<file path="config.mk">
export PLATFORM = asap7
export DESIGN_NAME = ir_pulse_capture
export DESIGN_NICKNAME = d
export VERILOG_FILES = /design/src/rtl/ir_rx_pkg.sv /design/src/rtl/ir_rx_fifo.sv /design/src/rtl/ir_pulse_capture.sv
export SDC_FILE = /design/constraint.sdc
export NUM_CORES = 1
export LEC_CHECK = 0
export BUFFER_PORTS_ARGS = -buffer_cell BUFx4_ASAP7_75t_R
export CAP_MARGIN = 20
export CORE_MARGIN = 2.5
export CORE_UTILIZATION = 65
export CORNER = TC
export CTS_BUF_LIST = BUFx2_ASAP7_75t_R
export CTS_CLUSTER_SIZE = 16
export DETAILED_ROUTE_END_ITERATION = 8
export GPL_TIMING_DRIVEN = 0
export PLACE_DENSITY = 0.91
export SYNTH_ARGS = -nofsm -noshare
export SYNTH_HDL_FRONTEND = slang
export SYNTH_SLANG_ARGS = --single-unit
</file>
<file path="constraint.sdc">
# times in ps, capacitances in fF
create_clock -name clock_in -period 600 [get_ports clock_in]
set_input_delay 60 -clock clock_in [delete_from_list [all_inputs] [get_ports clock_in]]
set_output_delay 60 -clock clock_in [all_outputs]
set_load 0.5 [all_outputs]
</file>
<file path="src/rtl/ir_rx_pkg.sv">
// Shared widths, constants and FSM state encoding for the IR pulse capture block.
package ir_rx_pkg;
    localparam int DUR_W   = 15;
    localparam int ENTRY_W = 16;

    localparam logic [ENTRY_W-1:0] TERMINATOR = 16'h0000;
    localparam logic [DUR_W-1:0]   DUR_SAT    = 15'h7FFF;

    typedef enum logic [1:0] {
        IDLE  = 2'd0,
        MARK  = 2'd1,
        SPACE = 2'd2
    } state_t;
endpackage

</file>
<file path="src/rtl/ir_rx_fifo.sv">
// First-word-fall-through FIFO; head shows the oldest entry whenever not empty.
module ir_rx_fifo
    import ir_rx_pkg::*;
#(
    parameter int DEPTH = 16,
    parameter int WIDTH = ENTRY_W
) (
    input  logic             clock,
    input  logic             resetn,
    input  logic             push,
    input  logic [WIDTH-1:0] push_data,
    input  logic             pop,
    output logic [WIDTH-1:0] head,
    output logic             full,
    output logic             empty
);
    localparam int AW = $clog2(DEPTH);

    logic [WIDTH-1:0] mem [DEPTH];
    logic [AW:0]      wr_ptr;
    logic [AW:0]      rd_ptr;
    logic             do_pop;
    logic             do_push;

    // A full FIFO still accepts a push when the head is leaving in the same cycle.
    assign empty   = (wr_ptr == rd_ptr);
    assign full    = (wr_ptr[AW] != rd_ptr[AW]) && (wr_ptr[AW-1:0] == rd_ptr[AW-1:0]);
    assign do_pop  = pop && !empty;
    assign do_push = push && (!full || do_pop);
    assign head    = empty ? '0 : mem[rd_ptr[AW-1:0]];

    always_ff @(posedge clock) begin
        if (!resetn) begin
            wr_ptr <= '0;
            rd_ptr <= '0;
        end else begin
            if (do_push) wr_ptr <= wr_ptr + 1'b1;
            if (do_pop)  rd_ptr <= rd_ptr + 1'b1;
        end
    end

    always_ff @(posedge clock) begin
        if (do_push) mem[wr_ptr[AW-1:0]] <= push_data;
    end
endmodule

</file>
<file path="src/rtl/ir_pulse_capture.sv">
// IR receiver pulse-width capture: times mark/space intervals into a FWFT FIFO.
// Optional glitch filter enabled by defining IR_RX_GLITCH_FILTER_EN.
module ir_pulse_capture
    import ir_rx_pkg::*;
#(
    parameter int TICK_DIV      = 80,
    parameter int FIFO_DEPTH    = 16,
    parameter int TIMEOUT_TICKS = 2000
) (
    input  logic        clock_in,
    input  logic        resetn_in,
    input  logic        enable_in,
    input  logic        ir_in,
    output logic [15:0] data_out,
    output logic        valid_out,
    input  logic        ready_in,
    output logic        busy_out,
    output logic        frame_end_out,
    output logic        overflow_out
);
    localparam int PW = (TICK_DIV > 1) ? $clog2(TICK_DIV) : 1;

    logic               sync1;
    logic               sync2;
    logic               level;
    state_t             state;
    logic [PW-1:0]      prescale;
    logic [DUR_W-1:0]   count;
    logic [DUR_W-1:0]   count_next;
    logic               tick;
    logic               term_pending;
    logic               push;
    logic [ENTRY_W-1:0] push_data;
    logic               frame_end;
    logic               overflow;
    logic               full;
    logic               empty;

    always_ff @(posedge clock_in) begin
        if (!resetn_in) begin
            sync1 <= 1'b1;
            sync2 <= 1'b1;
        end else begin
            sync1 <= ir_in;
            sync2 <= sync1;
        end
    end

`ifdef IR_RX_GLITCH_FILTER_EN
    // New level wins only when it matches the three previous samples.
    logic [2:0] hist;
    logic       level_q;

    assign level = (hist == {3{sync2}}) ? sync2 : level_q;

    always_ff @(posedge clock_in) begin
        if (!resetn_in) begin
            hist    <= 3'b111;
            level_q <= 1'b1;
        end else begin
            hist    <= {hist[1:0], sync2};
            level_q <= level;
        end
    end
`else
    assign level = sync2;
`endif

    // Duration as it stands including a wrap on this very edge, so pushed value is floor(cycles/TICK_DIV).
    assign tick = (prescale == PW'(TICK_DIV - 1));

    always_comb begin
        count_next = count;
        if (tick && (count != DUR_SAT)) count_next = count + 1'b1;
    end

    always_ff @(posedge clock_in) begin
        if (!resetn_in) begin
            state        <= IDLE;
            prescale     <= '0;
            count        <= '0;
            term_pending <= 1'b0;
            push         <= 1'b0;
            push_data    <= '0;
            frame_end    <= 1'b0;
        end else begin
            push      <= 1'b0;
            frame_end <= 1'b0;
            prescale  <= tick ? '0 : prescale + 1'b1;
            count     <= count_next;
            if (term_pending) begin
                push         <= 1'b1;
                push_data    <= TERMINATOR;
                frame_end    <= 1'b1;
                term_pending <= 1'b0;
            end
            if (!enable_in) begin
                state <= IDLE;
            end else begin
                case (state)
                    IDLE: begin
                        if (!level) begin
                            state    <= MARK;
                            prescale <= '0;
                            count    <= '0;
                        end
                    end
                    MARK: begin
                        if (level) begin
                            push      <= 1'b1;
                            push_data <= {1'b1, count_next};
                            state     <= SPACE;
                            prescale  <= '0;
                            count     <= '0;
                        end
                    end
                    SPACE: begin
                        if (count_next == DUR_W'(TIMEOUT_TICKS)) begin
                            push         <= 1'b1;
                            push_data    <= {1'b0, count_next};
                            term_pending <= 1'b1;
                            state        <= IDLE;
                        end else if (!level) begin
                            push      <= 1'b1;
                            push_data <= {1'b0, count_next};
                            state     <= MARK;
                            prescale  <= '0;
                            count     <= '0;
                        end
                    end
                    default: state <= IDLE;
                endcase
            end
        end
    end

    always_ff @(posedge clock_in) begin
        if (!resetn_in) begin
            overflow <= 1'b0;
        end else if (push && full && !(ready_in && !empty)) begin
            overflow <= 1'b1;
        end
    end

    ir_rx_fifo #(
        .DEPTH (FIFO_DEPTH),
        .WIDTH (ENTRY_W)
    ) u_fifo (
        .clock     (clock_in),
        .resetn    (resetn_in),
        .push      (push),
        .push_data (push_data),
        .pop       (ready_in),
        .head      (data_out),
        .full      (full),
        .empty     (empty)
    );

    assign valid_out     = !empty;
    assign busy_out      = (state != IDLE);
    assign frame_end_out = frame_end;
    assign overflow_out  = overflow;
endmodule

</file>
# After elaboration in Yosys (flattened, before gate mapping)
# Memory sizes are Yosys's and may differ from the RTL's. A register that Yosys moved wholly into a read port is not among the register bits.
# Cells that the tools add are included.
# W data, S select, Z words.
[totals]
n_memories = 1
reg_bits = 56
ram_bits = 256
word_cells = 74
output_inout_bits = 20
in_bits = 5
[classes]
reduce_logical = 14
n_eq_ne = 9
n_mux = 34
n_addsub = 4
[mem_list]
columns = ["memory", "depth", "word_bits", "rd", "rd_ports_with_merged_regs", "wr", "line", "text"]
rows = [
  ["u_fifo.mem", 16, 16, 1, 1, 1, "ir_rx_fifo.sv:19", "logic [WIDTH-1:0] mem [DEPTH];"],
]
[op_table]
columns = ["operator", "count"]
rows = [
  ["$mux W16", 6],
  ["$mux W15", 5],
  ["$pmux W15 S3", 1],
  ["$mux W7", 5],
  ["$pmux W16 S2", 1],
  ["$pmux W7 S3", 1],
  ["$add A15 B1 Y15 const B", 1],
  ["$eq A15 B11 Y1 const B", 1],
  ["$ne A15 B15 Y1 const B", 1],
  ["$add A5 B1 Y5 const B", 2],
  ["$mux W1", 8],
  ["$mux W4", 2],
  ["$add A7 B1 Y7 const B", 1],
  ["$eq A7 B7 Y1 const B", 1],
  ["$logic_and A1 B1 Y1", 6],
  ["$mux W2", 3],
  ["$pmux W2 S3", 1],
  ["$eq A5 B5 Y1", 1],
  ["$eq A4 B4 Y1", 1],
  ["$logic_not A1 Y1", 3],
  ["$reduce_and A3 Y1", 1],
  ["$eq A2 B1 Y1 const B", 1],
  ["$eq A2 B2 Y1 const B", 1],
  ["$logic_not A2 Y1", 1],
  ["6 further kinds", 6],
]

# Depth between registers and ports, before layout
# Gate-level depths: netlist of run 1.
[depth]
ltp_word = 7
mapped_depth = 11
mapped_depth_nobuf = 9

# Cells and area by module
# A second synthesis of run 1 with hierarchy kept.
[unflattened]
hier_cells = 1741
hier_area_um2 = 223.059
[by_module_without_submodules]
columns = ["mod", "seq_area_each_um2", "cells_per_inst", "area_each_um2", "instances"]
rows = [
  ["ir_rx_fifo", 78.732, 1441, 183.518, 1],
  ["ir_pulse_capture", 13.414, 300, 39.541, 1],
]

# Worst setup path after synthesis of run 1
# Ideal clock, no wire load.
[synth_path]
path_type = "reg-to-reg"
from = "reg prescale[0]"
to = "reg prescale[3]"
n_path_buf = 1
stages_incl_launch_ff = 11
setup_time_ps = 20.1
arrival_ps = 405.7
path_slack_ps = 174.2
required_ps = 579.9
synth_period_minus_slack_ps = 425.8
cell_sequence = "DFFHQNx1 OR4x2 NOR3x1 AND4x1 XNOR2x2 OR4x1 OA31x2 AO22x1 AOI21x1 BUFx6f AND3x2"
[synth_via]
elab_chain_len = 7
elab_cells_between_ends = 11
cone_classes = "1 x add/sub; 2 x eq/ne; 7 x mux; 1 x reduce/logical"
[synth_rtl]
columns = ["item", "line", "text"]
rows = [
  ["from (decl)", "ir_pulse_capture.sv:27", "logic [PW-1:0] prescale;"],
  ["from (signal assigned)", "ir_pulse_capture.sv:89", "prescale <= tick ? '0 : prescale + 1'b1;"],
  ["branches (longest 6 deep; another with $add A7 B1 Y7)", "--", ""],
  ["$mux W7 *", "ir_pulse_capture.sv:97", "if (!enable_in) begin"],
]
# Mark *: on every way between the ends.
# A chain may end at the register's enable or synchronous reset.

==> out/metrics.cfg, run 1 <==
[layout]
layout.cells.non_filler=2002
n_fill_cell=1627
nets=1842
syn2layout_area_growth_pct=5.762
drive_gt1_share_pct=36.72
diodes=0

[drt]
dr.pass1.iters=4
drtIter0Drc=454
m3_length_um=2605
routed_wl_um=5384
drcViolationCount=0
ant_nets=0
viasPerCell=8.400
routedWlPerCell_um=2.689
vias=16820
dr_wl_m4_um=927
routedLengthm2_um=1713

[floorplan]
start_util_pct=66.47
core-area_um2=333.1
die-area_um2=550.2
die_w_um=23.46
rows=67
die_h_um=23.46
pin_count=25

[min_path]
whs_path_depth=4
worstHoldStart=resetn_in
hold_class=in2reg
min_to=u_fifo.rd_ptr[4]

[timing]
setup_tns_ps=0
fin_crit_sh_pct=85.62
rsz0062_at_grt=false
worst_pin_slew_ps=129.1
skew_ps=9.919
setup_viol_count_final=0
max_slew_margin_pct=59.67
period_needed_ps=513.7
fmax_mhz=1947
slew_violations=0
final_hold_viol_count=0

[clock_tree]
cts_tree=done
cts_sinks=316
clockBufferDepth=3
cts_buffers=53
clock_latency_ps=109
htree_levels=2
clk_pin_slew_ps=29
root_buffer=BUFx2

[synthesis]
yosys-top-cells-area=DFFHQNx1 (42%), OA21x2 (10%), NAND2x1 (9.7%)
async_reset_ff_share_pct=0
syn_avg_cell_area_um2=0.1263
syn_nets=1758
yosys_warnings=1
synth_area_leader_cell=DFFHQNx1
syn_area_um2=221.4
synth_top_flop_cell=DFFHQNx1
synth.yosys.seq_area_share_pct=41.61
postSynthCellCount=1753
synth.top_cell.area_share_pct=41.61
synth_cell_type_count=35
synth_seq_cells=316

[power_and_ir_drop]
total_power_mw=1.057
p_per_area_nw_per_um2=4513
cellLeakagePower_nw=249.4
ir_drop_mv=1.451

[critical_path]
worstReg2RegEnd=push_data[0]
endpoint_kind=primary output
crit_required_ps=540
reg2reg_from=prescale[0]
r2r_cells=10
regToRegSetupSlack_ps=134
critPathMaxFanout=10
crit_path_start_kind=flop
worstPathArrival_ps=454
critPathKind=reg2out

[global_routing]
grt_pass1_vias=14710
grt_pass1_wl_um=8057
overflow=0
track_usage_pct=11.34
grt_start_max_net_pins=14

[placed_design]
dpl.cell_count=1910
gp_congestion=0.6102
portBuffers=23
detailed_place_hpwl_um=3896

[job]
max_cap_violations=0

[run_status]
status=completed

metrics by stage:
step	utilization, %	area (um2)	hold WS, ps	setup WS, ps
global placement	68.35	227.7	48.52	148.4
detailed placement	68.35	227.7	48.03	141.3
global route	70.30	234.2	2.538	74.37
finish	70.30	234.2	10.60	86.27
floorplan	-	221.4	45.68	174.2
CTS	70.30	234.2	7.208	92.58
flip-flops by register name (all words and copies together), names as in the netlist, named ones only:
| name | count |
|---|---|
| u_fifo.mem | 256 |
| push_data | 16 |
| count | 15 |
| prescale | 7 |
| u_fifo.rd_ptr | 5 |
| u_fifo.wr_ptr | 5 |
| state | 2 |
| frame_end_out | 1 |
| level | 1 |
| overflow_out | 1 |
| push | 1 |
| sync1 | 1 |
| term_pending | 1 |
layer usage:
metal	global-route usage (%)	vias to the layer above	share of wire (%)
M1	-	6132	-
M2	25.79	8958	32
M3	23.15	1583	48
M4	3.794	141	17
M5	2.216	2	2.5
M6	0	0	0
M7	0	-	0
repair_timing:
item / CTS / global route
hold endpoints to repair: 5 / 0
setup buffers: 0 / 0
resized for setup: 0 / 0
hold buffers: 6 / 0
layout make-up:
type                       instances  area [um2]  area share, %
tap                              134       3.907          1.669
clock inverter                    14      0.8165         0.3486
buffer                           144       10.60          4.526
timing repair buffer              29       2.785          1.189
multi-input combinational       1127       111.4          47.58
inverter                         166       7.261          3.100
clock buffer                      72       5.249          2.241
sequential                       316       92.15          39.35
cell usage after synthesis (all sizes together), types with 2 or more instances:
library cell / n
AND2: 33
AND3: 111
AND4: 3
AO21: 140
AO22: 2
AO32: 14
AO33: 3
AOI21: 65
AOI211: 4
BUF: 144
DFFHQN: 316
INV: 166
NAND2: 245
NOR2: 26
NOR3: 2
OA21: 219
OA211: 134
OA31: 2
OAI21: 3
OR2: 9
OR3: 74
OR4: 9
OR5: 2
XNOR2: 16
XOR2: 8
kinds of logic (layout without fill, tap and decap cells):
family | Yosys count | after routing | share of synthesized area [%]
AO/OA/AOI/OAI | 587 | 587 | 27.91
XOR/XNOR | 24 | 24 | 1.745
flip-flops | 316 | 316 | 41.61
AND/OR/NAND/NOR | 516 | 516 | 20.67
buffers and inverters | 310 | 425 | 8.066
power breakdown:
group          total, mW  internal, mW  switching (mW)
clock network      0.351         0.124           0.228
logic             0.0679        0.0393          0.0284
registers          0.638         0.632         0.00581
total               1.06         0.795           0.262
cells in the final DEF, fill, tap and decap left out, types with 2 or more instances in the layout:
| cell | count |
|---|---|
| XNOR2x2 | 15 |
| BUFx2 | 219 |
| BUFx4 | 23 |
| AO21x1 | 139 |
| AO22x1 | 2 |
| OR3x1 | 74 |
| OR4x1 | 8 |
| OA21x2 | 219 |
| AO32x1 | 14 |
| AOI211x1 | 4 |
| XOR2x2 | 8 |
| NAND2x1 | 245 |
| NOR2x1 | 26 |
| AND4x1 | 3 |
| OAI21x1 | 3 |
| AOI21x1 | 65 |
| OR5x1 | 2 |
| BUFx3 | 2 |
| AND2x2 | 33 |
| INVx1 | 166 |
| AND3x1 | 109 |
| DFFHQNx1 | 316 |
| INVx2 | 14 |
| AO33x2 | 3 |
| OR2x2 | 9 |
| OA31x2 | 2 |
| NOR3x1 | 2 |
| OA211x2 | 134 |
worst max path at each step:
stage / cells after the start / slack (ps) / startpoint / to
after floorplan: 10 / 174 / prescale[0] / prescale[3]
after global placement: 10 / 148 / prescale[0] / prescale[3]
after detailed placement: 10 / 141 / prescale[0] / push_data[0]
after CTS: 8 / 93 / flop / data_out[0]
after global routing: 8 / 74 / flop / data_out[0]
final: 8 / 86 / flop / data_out[3]
worst max-delay path: stages (launching register included):
cell and delay [ps]:
DFFHQNx1 65, BUFx2 41, BUFx2 46, BUFx2 43, OA211x2 41, OR3x1 31
AND3x1 19, OA21x2 24, BUFx4 26
(Power assumes the default switching activity.)
==> run 2, diff against run 1 <==
--- a/config.mk
+++ b/config.mk
@@ -5,9 +5,9 @@
 export SDC_FILE = /design/constraint.sdc
 export NUM_CORES = 1
 export LEC_CHECK = 0
+export ABC_AREA = 1
 export BUFFER_PORTS_ARGS = -buffer_cell BUFx4_ASAP7_75t_R
 export CAP_MARGIN = 20
-export CORE_MARGIN = 2.5
 export CORE_UTILIZATION = 65
 export CORNER = TC
 export CTS_BUF_LIST = BUFx2_ASAP7_75t_R
==> run 2 against run 1 <==
Maximum frequency shrank 3.4%. Clock skew grew 0.55 ps. Via count shrank 0.80%. Register-to-register slack lost 29 ps. Clock power shrank 2%. Critical path depth grew 1. First-iteration DRC count shrank 5.1%. Design area grew 0.77%. Synthesized area grew 0.80%. Flip-flop and latch count is the same. Core utilization shrank 0.70 points. Critical path type unchanged.
==> out/metrics.cfg, run 2 <==
[placed_design]
placed_area_um2=229.5  ; +0.81%
portBuffers=23  ; unchanged
gp_congestion=0.6497  ; +6.5%
pre_cts_slack_ps=118.8  ; -22.44 ps
detailed_place_hpwl_um=3881  ; -0.38%

[power_and_ir_drop]
sw_frac_of_total_pct=24.61  ; -0.16 points
total_power_mw=1.039  ; -1.7%
power_switching_mw=0.2557  ; -2.3%
p_per_area_nw_per_um2=4402  ; -2.5%
ir_drop_mv=1.691  ; +17%
power.share.clock_pct=33.1  ; about the same
internal-power_mw=0.7829  ; -1.5%
p_comb_share_pct=5.5  ; -0.9 points
p_seq_share_pct=61.4  ; +1.1 points
cellLeakagePower_nw=231.8  ; -7.0%

[clock_tree]
clock_latency_ps=105  ; -4 ps
cts_setup_buffers=0  ; unchanged
htree_levels=2  ; unchanged
root_buffer=BUFx2
clk_pin_slew_ps=24  ; -5 ps
cts_sinks=316  ; unchanged
cts_tree=done
cts_buffers=53  ; unchanged
ctsResizeCount=0  ; unchanged
clockBufferDepth=3  ; unchanged

[critical_path]
crit_required_ps=540  ; about the same
worstPathArrival_ps=472  ; +18 ps
critPathKind=reg2out
worstPathCellList=BUFx2 > INVx1 > BUFx2 > BUFx2 > AO21x1 > AO21x1 > AO32x1 > AOI21x1 > BUFx4
cp.buffers_inverters=5  ; +1
crit_path_start_kind=flop
critical-path-top-delay-family=buffers and inverters
critPathMaxFanout=10  ; unchanged
critPathMaxStageDelay_ps=52  ; -13 ps
critPathMostFrequentCell=BUFx2
slowest_stage=DFFHQNx1
endpoint_kind=primary output

[timing]
worst_pin_slew_ps=128.4  ; -0.6960 ps
slew_violations=0  ; unchanged
layout_setup_ws_ps=68.21  ; -18.06 ps
setup_viol_count_final=0  ; unchanged
rsz0062_at_grt=false
period_needed_ps=531.8  ; +18.06 ps
fin_crit_sh_pct=88.63  ; +3.0 points
skew_ps=10.47  ; +0.5506 ps
setup_tns_ps=0  ; unchanged
final_hold_viol_count=0  ; unchanged
fmax_mhz=1880  ; -3.4%
max_slew_margin_pct=59.89  ; +0.22 points

[floorplan]
die_h_um=20.53  ; -12%
start_util_pct=65.83  ; -0.64 points
core-area_um2=339.1  ; +1.8%
die-area_um2=421.5  ; -23%
die_w_um=20.53  ; -12%
rows=68  ; +1.5%
pin_count=25  ; unchanged

[drt]
vias=16680  ; -0.80%
routedWlPerCell_um=2.720  ; +1.1%
drcViolationCount=0  ; unchanged
drtIter0Drc=431  ; -5.1%
dr.pass1.iters=4  ; unchanged
ant_nets=0  ; unchanged
viasPerCell=8.316  ; -1.0%
routed_wl_um=5456  ; +1.3%

[synthesis]
synthTopCellsByCount=AO21x1 (548), DFFHQNx1 (316), NOR2x1 (307)
syn_nets=1761  ; +0.17%
yosys_warnings=1  ; unchanged
synth_area_leader_cell=DFFHQNx1
async_reset_ff_share_pct=0  ; unchanged
synth_top_flop_cell=DFFHQNx1
synth.top_cell.area_share_pct=41.28  ; -0.33 points
synth_seq_cells=316  ; unchanged
syn_avg_cell_area_um2=0.1271  ; +0.63%
synth_cell_type_count=37  ; +5.7%
syn_area_um2=223.2  ; +0.80%
postSynthCellCount=1756  ; +0.17%
synthMostInstantiatedCell=AO21x1
synth.yosys.seq_area_share_pct=41.28  ; -0.33 points
yosys-top-cells-area=DFFHQNx1 (41%), AO21x1 (21%), NOR2x1 (12%)

[layout]
nets=1847  ; +0.27%
syn2layout_area_growth_pct=5.729  ; about the same
final_cell_mix=AO21x1 (548), DFFHQNx1 (316), NOR2x1 (307)
final_common_cell=AO21x1
drive_gt1_share_pct=18.93  ; -18 points
largest_reg_flops=256  ; unchanged
diodes=0  ; unchanged
fin_area_um2=236.0  ; +0.77%

[global_routing]
grt_start_max_net_pins=13  ; -1
overflow=0  ; unchanged
grt_pass1_wl_um=8081  ; +0.30%
track_usage_pct=15.15  ; +3.8 points
grt_pass1_vias=14720  ; +0.12%

[job]
max_cap_violations=0  ; unchanged

[min_path]
hold_class=in2reg

[run_status]
status=completed

-- run 2: changes by cell type in the layout (fill, tap and decap cells not counted), moves of 16 or more --
cell     change
NOR2x2      +24
NOR2x1     +281
OR3x1       -62
AO21x1     +409
AO32x1      +26
OAI21x1     +28
BUFx2       -16
NAND2x1    -189
OA211x2    -129
AND3x1      -68
OA21x2     -216
INVx1       -88
-- run 2: power groups by stage --
| stage | Clock [mW] | Sequential, mW | Combinational [mW] |
|---|---|---|---|
| floorplan | 0 | 0.663 | 0.0475 |
| global placement | 0 | 0.664 | 0.0543 |
| detailed placement | 0 | 0.664 | 0.0552 |
| CTS | 0.338 | 0.638 | 0.0560 |
| global route | 0.360 | 0.638 | 0.0588 |
| finish | 0.344 | 0.638 | 0.0570 |
-- run 2: stage by stage --
stage / hold WS, ps / util (%) / cells
final: 17.50 / 69.60 / 2006
after global routing: 6.460 / 69.60 / 2006
after CTS: 1.647 / 69.56 / 2004
after detailed placement: 45.95 / 67.69 / 1915
after global placement: 46.09 / 67.69 / 1915
after floorplan: 45.68 / - / 1756
-- run 2: routing by layer --
layer  up-vias  routed length [um]  GRT usage (%)
M1        6117                   -              -
M2        8757                1692          35.05
M3        1643                2593          29.97
M4         156                1014          5.882
M5           8                 151          3.084
M6           0                   4              0
M7           -                   0              0
-- run 2: final timing paths --
path / from / endpoint / slack (ps) / cells past startpoint
setup / recovery: flop / data_out[4] / 68 / 9
hold / removal: ready_in / u_fifo.rd_ptr[0] / 18 / 4
setup reg to reg: count[0] / count[9] / 105 / 16
hold reg to reg: sync1 / level / 45 / 1
-- run 2: cell type report --
| class | instances | area [um2] |
|---|---|---|
| Timing Repair Buffer | 31 | 2.931 |
| Clock inverter | 11 | 0.6415 |
| Inverter | 79 | 3.499 |
| Sequential cell | 316 | 92.15 |
| Multi-Input combinational cell | 1227 | 117.0 |
| Tap cell | 136 | 3.966 |
| Buffer | 134 | 10.54 |
| Clock buffer | 72 | 5.249 |
| Fill cell | 1705 | 103.1 |
-- run 2: repair_timing --
item	4_1_cts	5_1_grt
hold endpoints to repair	10	2
endpoints found under the setup margin	0	0
hold buffers	6	2
-- run 2: cells by family after synthesis --
family | synth area share [%]
flip-flops | 41.28
AND/OR/NAND/NOR | 21.32
buffers and inverters | 6.290
AO/OA/AOI/OAI | 29.30
XOR/XNOR | 1.803
-- run 2: worst reg2reg max path: stages, from the launching register on --
cell      delay, ps
DFFHQNx1         80
NOR2x2           34
NAND2x2          31
NOR2x2           26
NAND2x2          38
NAND2x2          24
BUFx6f           31
OAI21x1          33
NOR2x1           20
NAND2x1          20
NOR2x2           18
NAND3x1          21
AOI21x1          19
OAI21x1          19
BUFx6f           27
BUFx12f          28
NOR2x2           19
==> run 3, diff against run 2 <==
--- a/config.mk
+++ b/config.mk
@@ -5,7 +5,6 @@
 export SDC_FILE = /design/constraint.sdc
 export NUM_CORES = 1
 export LEC_CHECK = 0
-export ABC_AREA = 1
 export BUFFER_PORTS_ARGS = -buffer_cell BUFx4_ASAP7_75t_R
 export CAP_MARGIN = 20
 export CORE_UTILIZATION = 65
==> run 3 against run 2 <==
Clock skew decreased by 0.97 ps. Non-clock buffer count rose by 8. Routed wire length shrank 3.7%. Clock power about the same. Cell count shrank 0.35%. Count of clock-buffer cells in the layout rose by 6. Worst hold slack lost 5.1 ps. Combinational power grew 19%. Sequential share of layout area rose by 0.33 points. Design area down 0.83%. Total power grew 1.3%. Global-route usage up 0.059 points. Largest cell class unchanged.
==> out/metrics.cfg, run 3 (synthesized netlist as in run 1, its figures left out) <==
[run_status]
status=completed

[placed_design]
portBuffers=23  ; unchanged
pre_cts_slack_ps=141.5  ; +22.68 ps
detailed_place_hpwl_um=3852  ; -0.74%
gp_congestion=0.6326  ; -2.6%
dpl.cell_count=1912  ; -0.16%
placed_area_um2=227.7  ; -0.77%

[drt]
drtIter0Drc=496  ; +15%
routedWlPerCell_um=2.628  ; -3.4%
dr.pass1.iters=4  ; unchanged
vias=16660  ; -0.14%
routed_wl_um=5253  ; -3.7%
viasPerCell=8.333  ; +0.21%
ant_nets=0  ; unchanged
drcViolationCount=0  ; unchanged

[layout]
final_common_cell=DFFHQNx1
multi_input_area_um2=111.4  ; -4.8%
n_fill_cell=1613  ; -5.4%
register_area_um2=92.15  ; unchanged
fin_area_um2=234.0  ; -0.83%
diodes=0  ; unchanged
final_cell_mix=DFFHQNx1 (316), NAND2x1 (245), BUFx2 (225)
largest_reg_flops=256  ; unchanged
nets=1843  ; -0.22%
syn2layout_area_growth_pct=5.696  ; about the same
post-route-util_pct=69.23  ; -0.37 points
layout.cells.non_filler=1999  ; -0.35%
drive_gt1_share_pct=36.55  ; +18 points

[timing]
fmax_mhz=1996  ; +6.2%
setup_viol_count_final=0  ; unchanged
setup_tns_ps=0  ; unchanged
period_needed_ps=501.0  ; -30.82 ps
fin_crit_sh_pct=83.49  ; -5.1 points
skew_ps=9.504  ; -0.9658 ps
rsz0062_at_grt=false
max_slew_margin_pct=58.41  ; -1.5 points
final_hold_viol_count=0  ; unchanged
layout_setup_ws_ps=99.03  ; +30.82 ps
slew_violations=0  ; unchanged
worst_pin_slew_ps=133.1  ; +4.722 ps
hold_slack_ps=12.35  ; -5.150 ps

[power_and_ir_drop]
power_switching_mw=0.2516  ; -1.6%
internal-power_mw=0.8003  ; +2.2%
power.share.clock_pct=32.9  ; -0.2 points
total_power_mw=1.052  ; +1.3%
ir_drop_mv=1.358  ; -20%
cellLeakagePower_nw=249.2  ; +7.5%
sw_frac_of_total_pct=23.91  ; -0.70 points
p_per_area_nw_per_um2=4496  ; +2.1%
p_comb_share_pct=6.5  ; +1.0 points
p_seq_share_pct=60.6  ; -0.8 points

[clock_tree]
cts_tree=done
root_buffer=BUFx2
clock_latency_ps=108  ; +3 ps
clockBufferDepth=3  ; unchanged
cts_sinks=316  ; unchanged
htree_levels=2  ; unchanged
clk_pin_slew_ps=25  ; about the same
cts_setup_buffers=0  ; unchanged
cts_buffers=54  ; +1.9%
ctsResizeCount=0  ; unchanged

[floorplan]
start_util_pct=65.49  ; -0.33 points
core-area_um2=338.1  ; -0.29%
rows=68  ; unchanged
die_h_um=20.46  ; -0.36%
die-area_um2=418.4  ; -0.72%
die_w_um=20.46  ; -0.36%
pin_count=25  ; unchanged

[critical_path]
critPathKind=reg2out
crit_path_start_kind=flop
regToRegSetupSlack_ps=138  ; +33 ps
endpoint_kind=primary output
crit_required_ps=540  ; about the same
worstPathArrival_ps=441  ; -31 ps
critPathMaxFanout=10  ; unchanged

[global_routing]
grt_pass1_vias=14830  ; +0.70%
track_usage_pct=15.21  ; +0.059 points
grt_pass1_wl_um=7911  ; -2.1%
grt_start_max_net_pins=14  ; +1
overflow=0  ; unchanged

[min_path]
hold_class=in2reg

[job]
max_cap_violations=0  ; unchanged

==> run 3: cell types whose count changed in the layout (fill, tap and decap cells not counted), moves of 24 or more <==
cell,delta
AO21x1,-409
NOR2x1,-281
OA21x2,+216
NAND2x1,+189
OA211x2,+129
INVx1,+88
AND3x1,+68
OR3x1,+62
OAI21x1,-28
AO32x1,-26
NOR2x2,-24
==> run 3: path summary, 6_finish.rpt <==
path / from / to / depth (start not counted)
max reg2reg: prescale[0] / count[5] / 10
min: resetn_in / u_fifo.wr_ptr[4] / 4
max: flop / data_out[1] / 8
min reg2reg: sync1 / level / 1
==> run 3: final cells by class <==
type	count	area share, %
timing repair buffer	29	1.190
tap	136	1.694
multi-input combinational	1127	47.61
inverter	166	3.102
buffer	144	4.529
clock buffer	78	2.430
sequential	316	39.37
clock inverter	3	0.07476
==> run 3: power by group through the flow <==
stage	Combinational [mW]	Clock [mW]	Sequential, mW
after floorplan	0.0560	0	0.664
final	0.0679	0.346	0.638
after CTS	0.0670	0.341	0.638
after detailed placement	0.0664	0	0.664
after global placement	0.0657	0	0.664
after global routing	0.0703	0.364	0.638
==> run 3: per-layer routing <==
metal	track usage [%]	routed length, um	up-vias
M7	0	1	-
M6	0	4	2
M5	3.848	171	6
M4	4.002	809	154
M3	31.93	2614	1459
M2	34.12	1652	8908
M1	-	-	6129
==> run 3: repair_timing <==
| action | in CTS | in global routing |
|---|---|---|
| endpoints found under the setup margin | 0 | 0 |
| hold buffers | 5 | 1 |
| hold endpoints to repair | 4 | 1 |
==> run 3: critical path, cell delays in order (launching register included) <==
cell and delay, ps:
DFFHQNx1 62, BUFx2 38, BUFx2 44, BUFx2 43
OA211x2 40, OR3x1 30, AND3x1 19, OA21x2 24
BUFx4 25
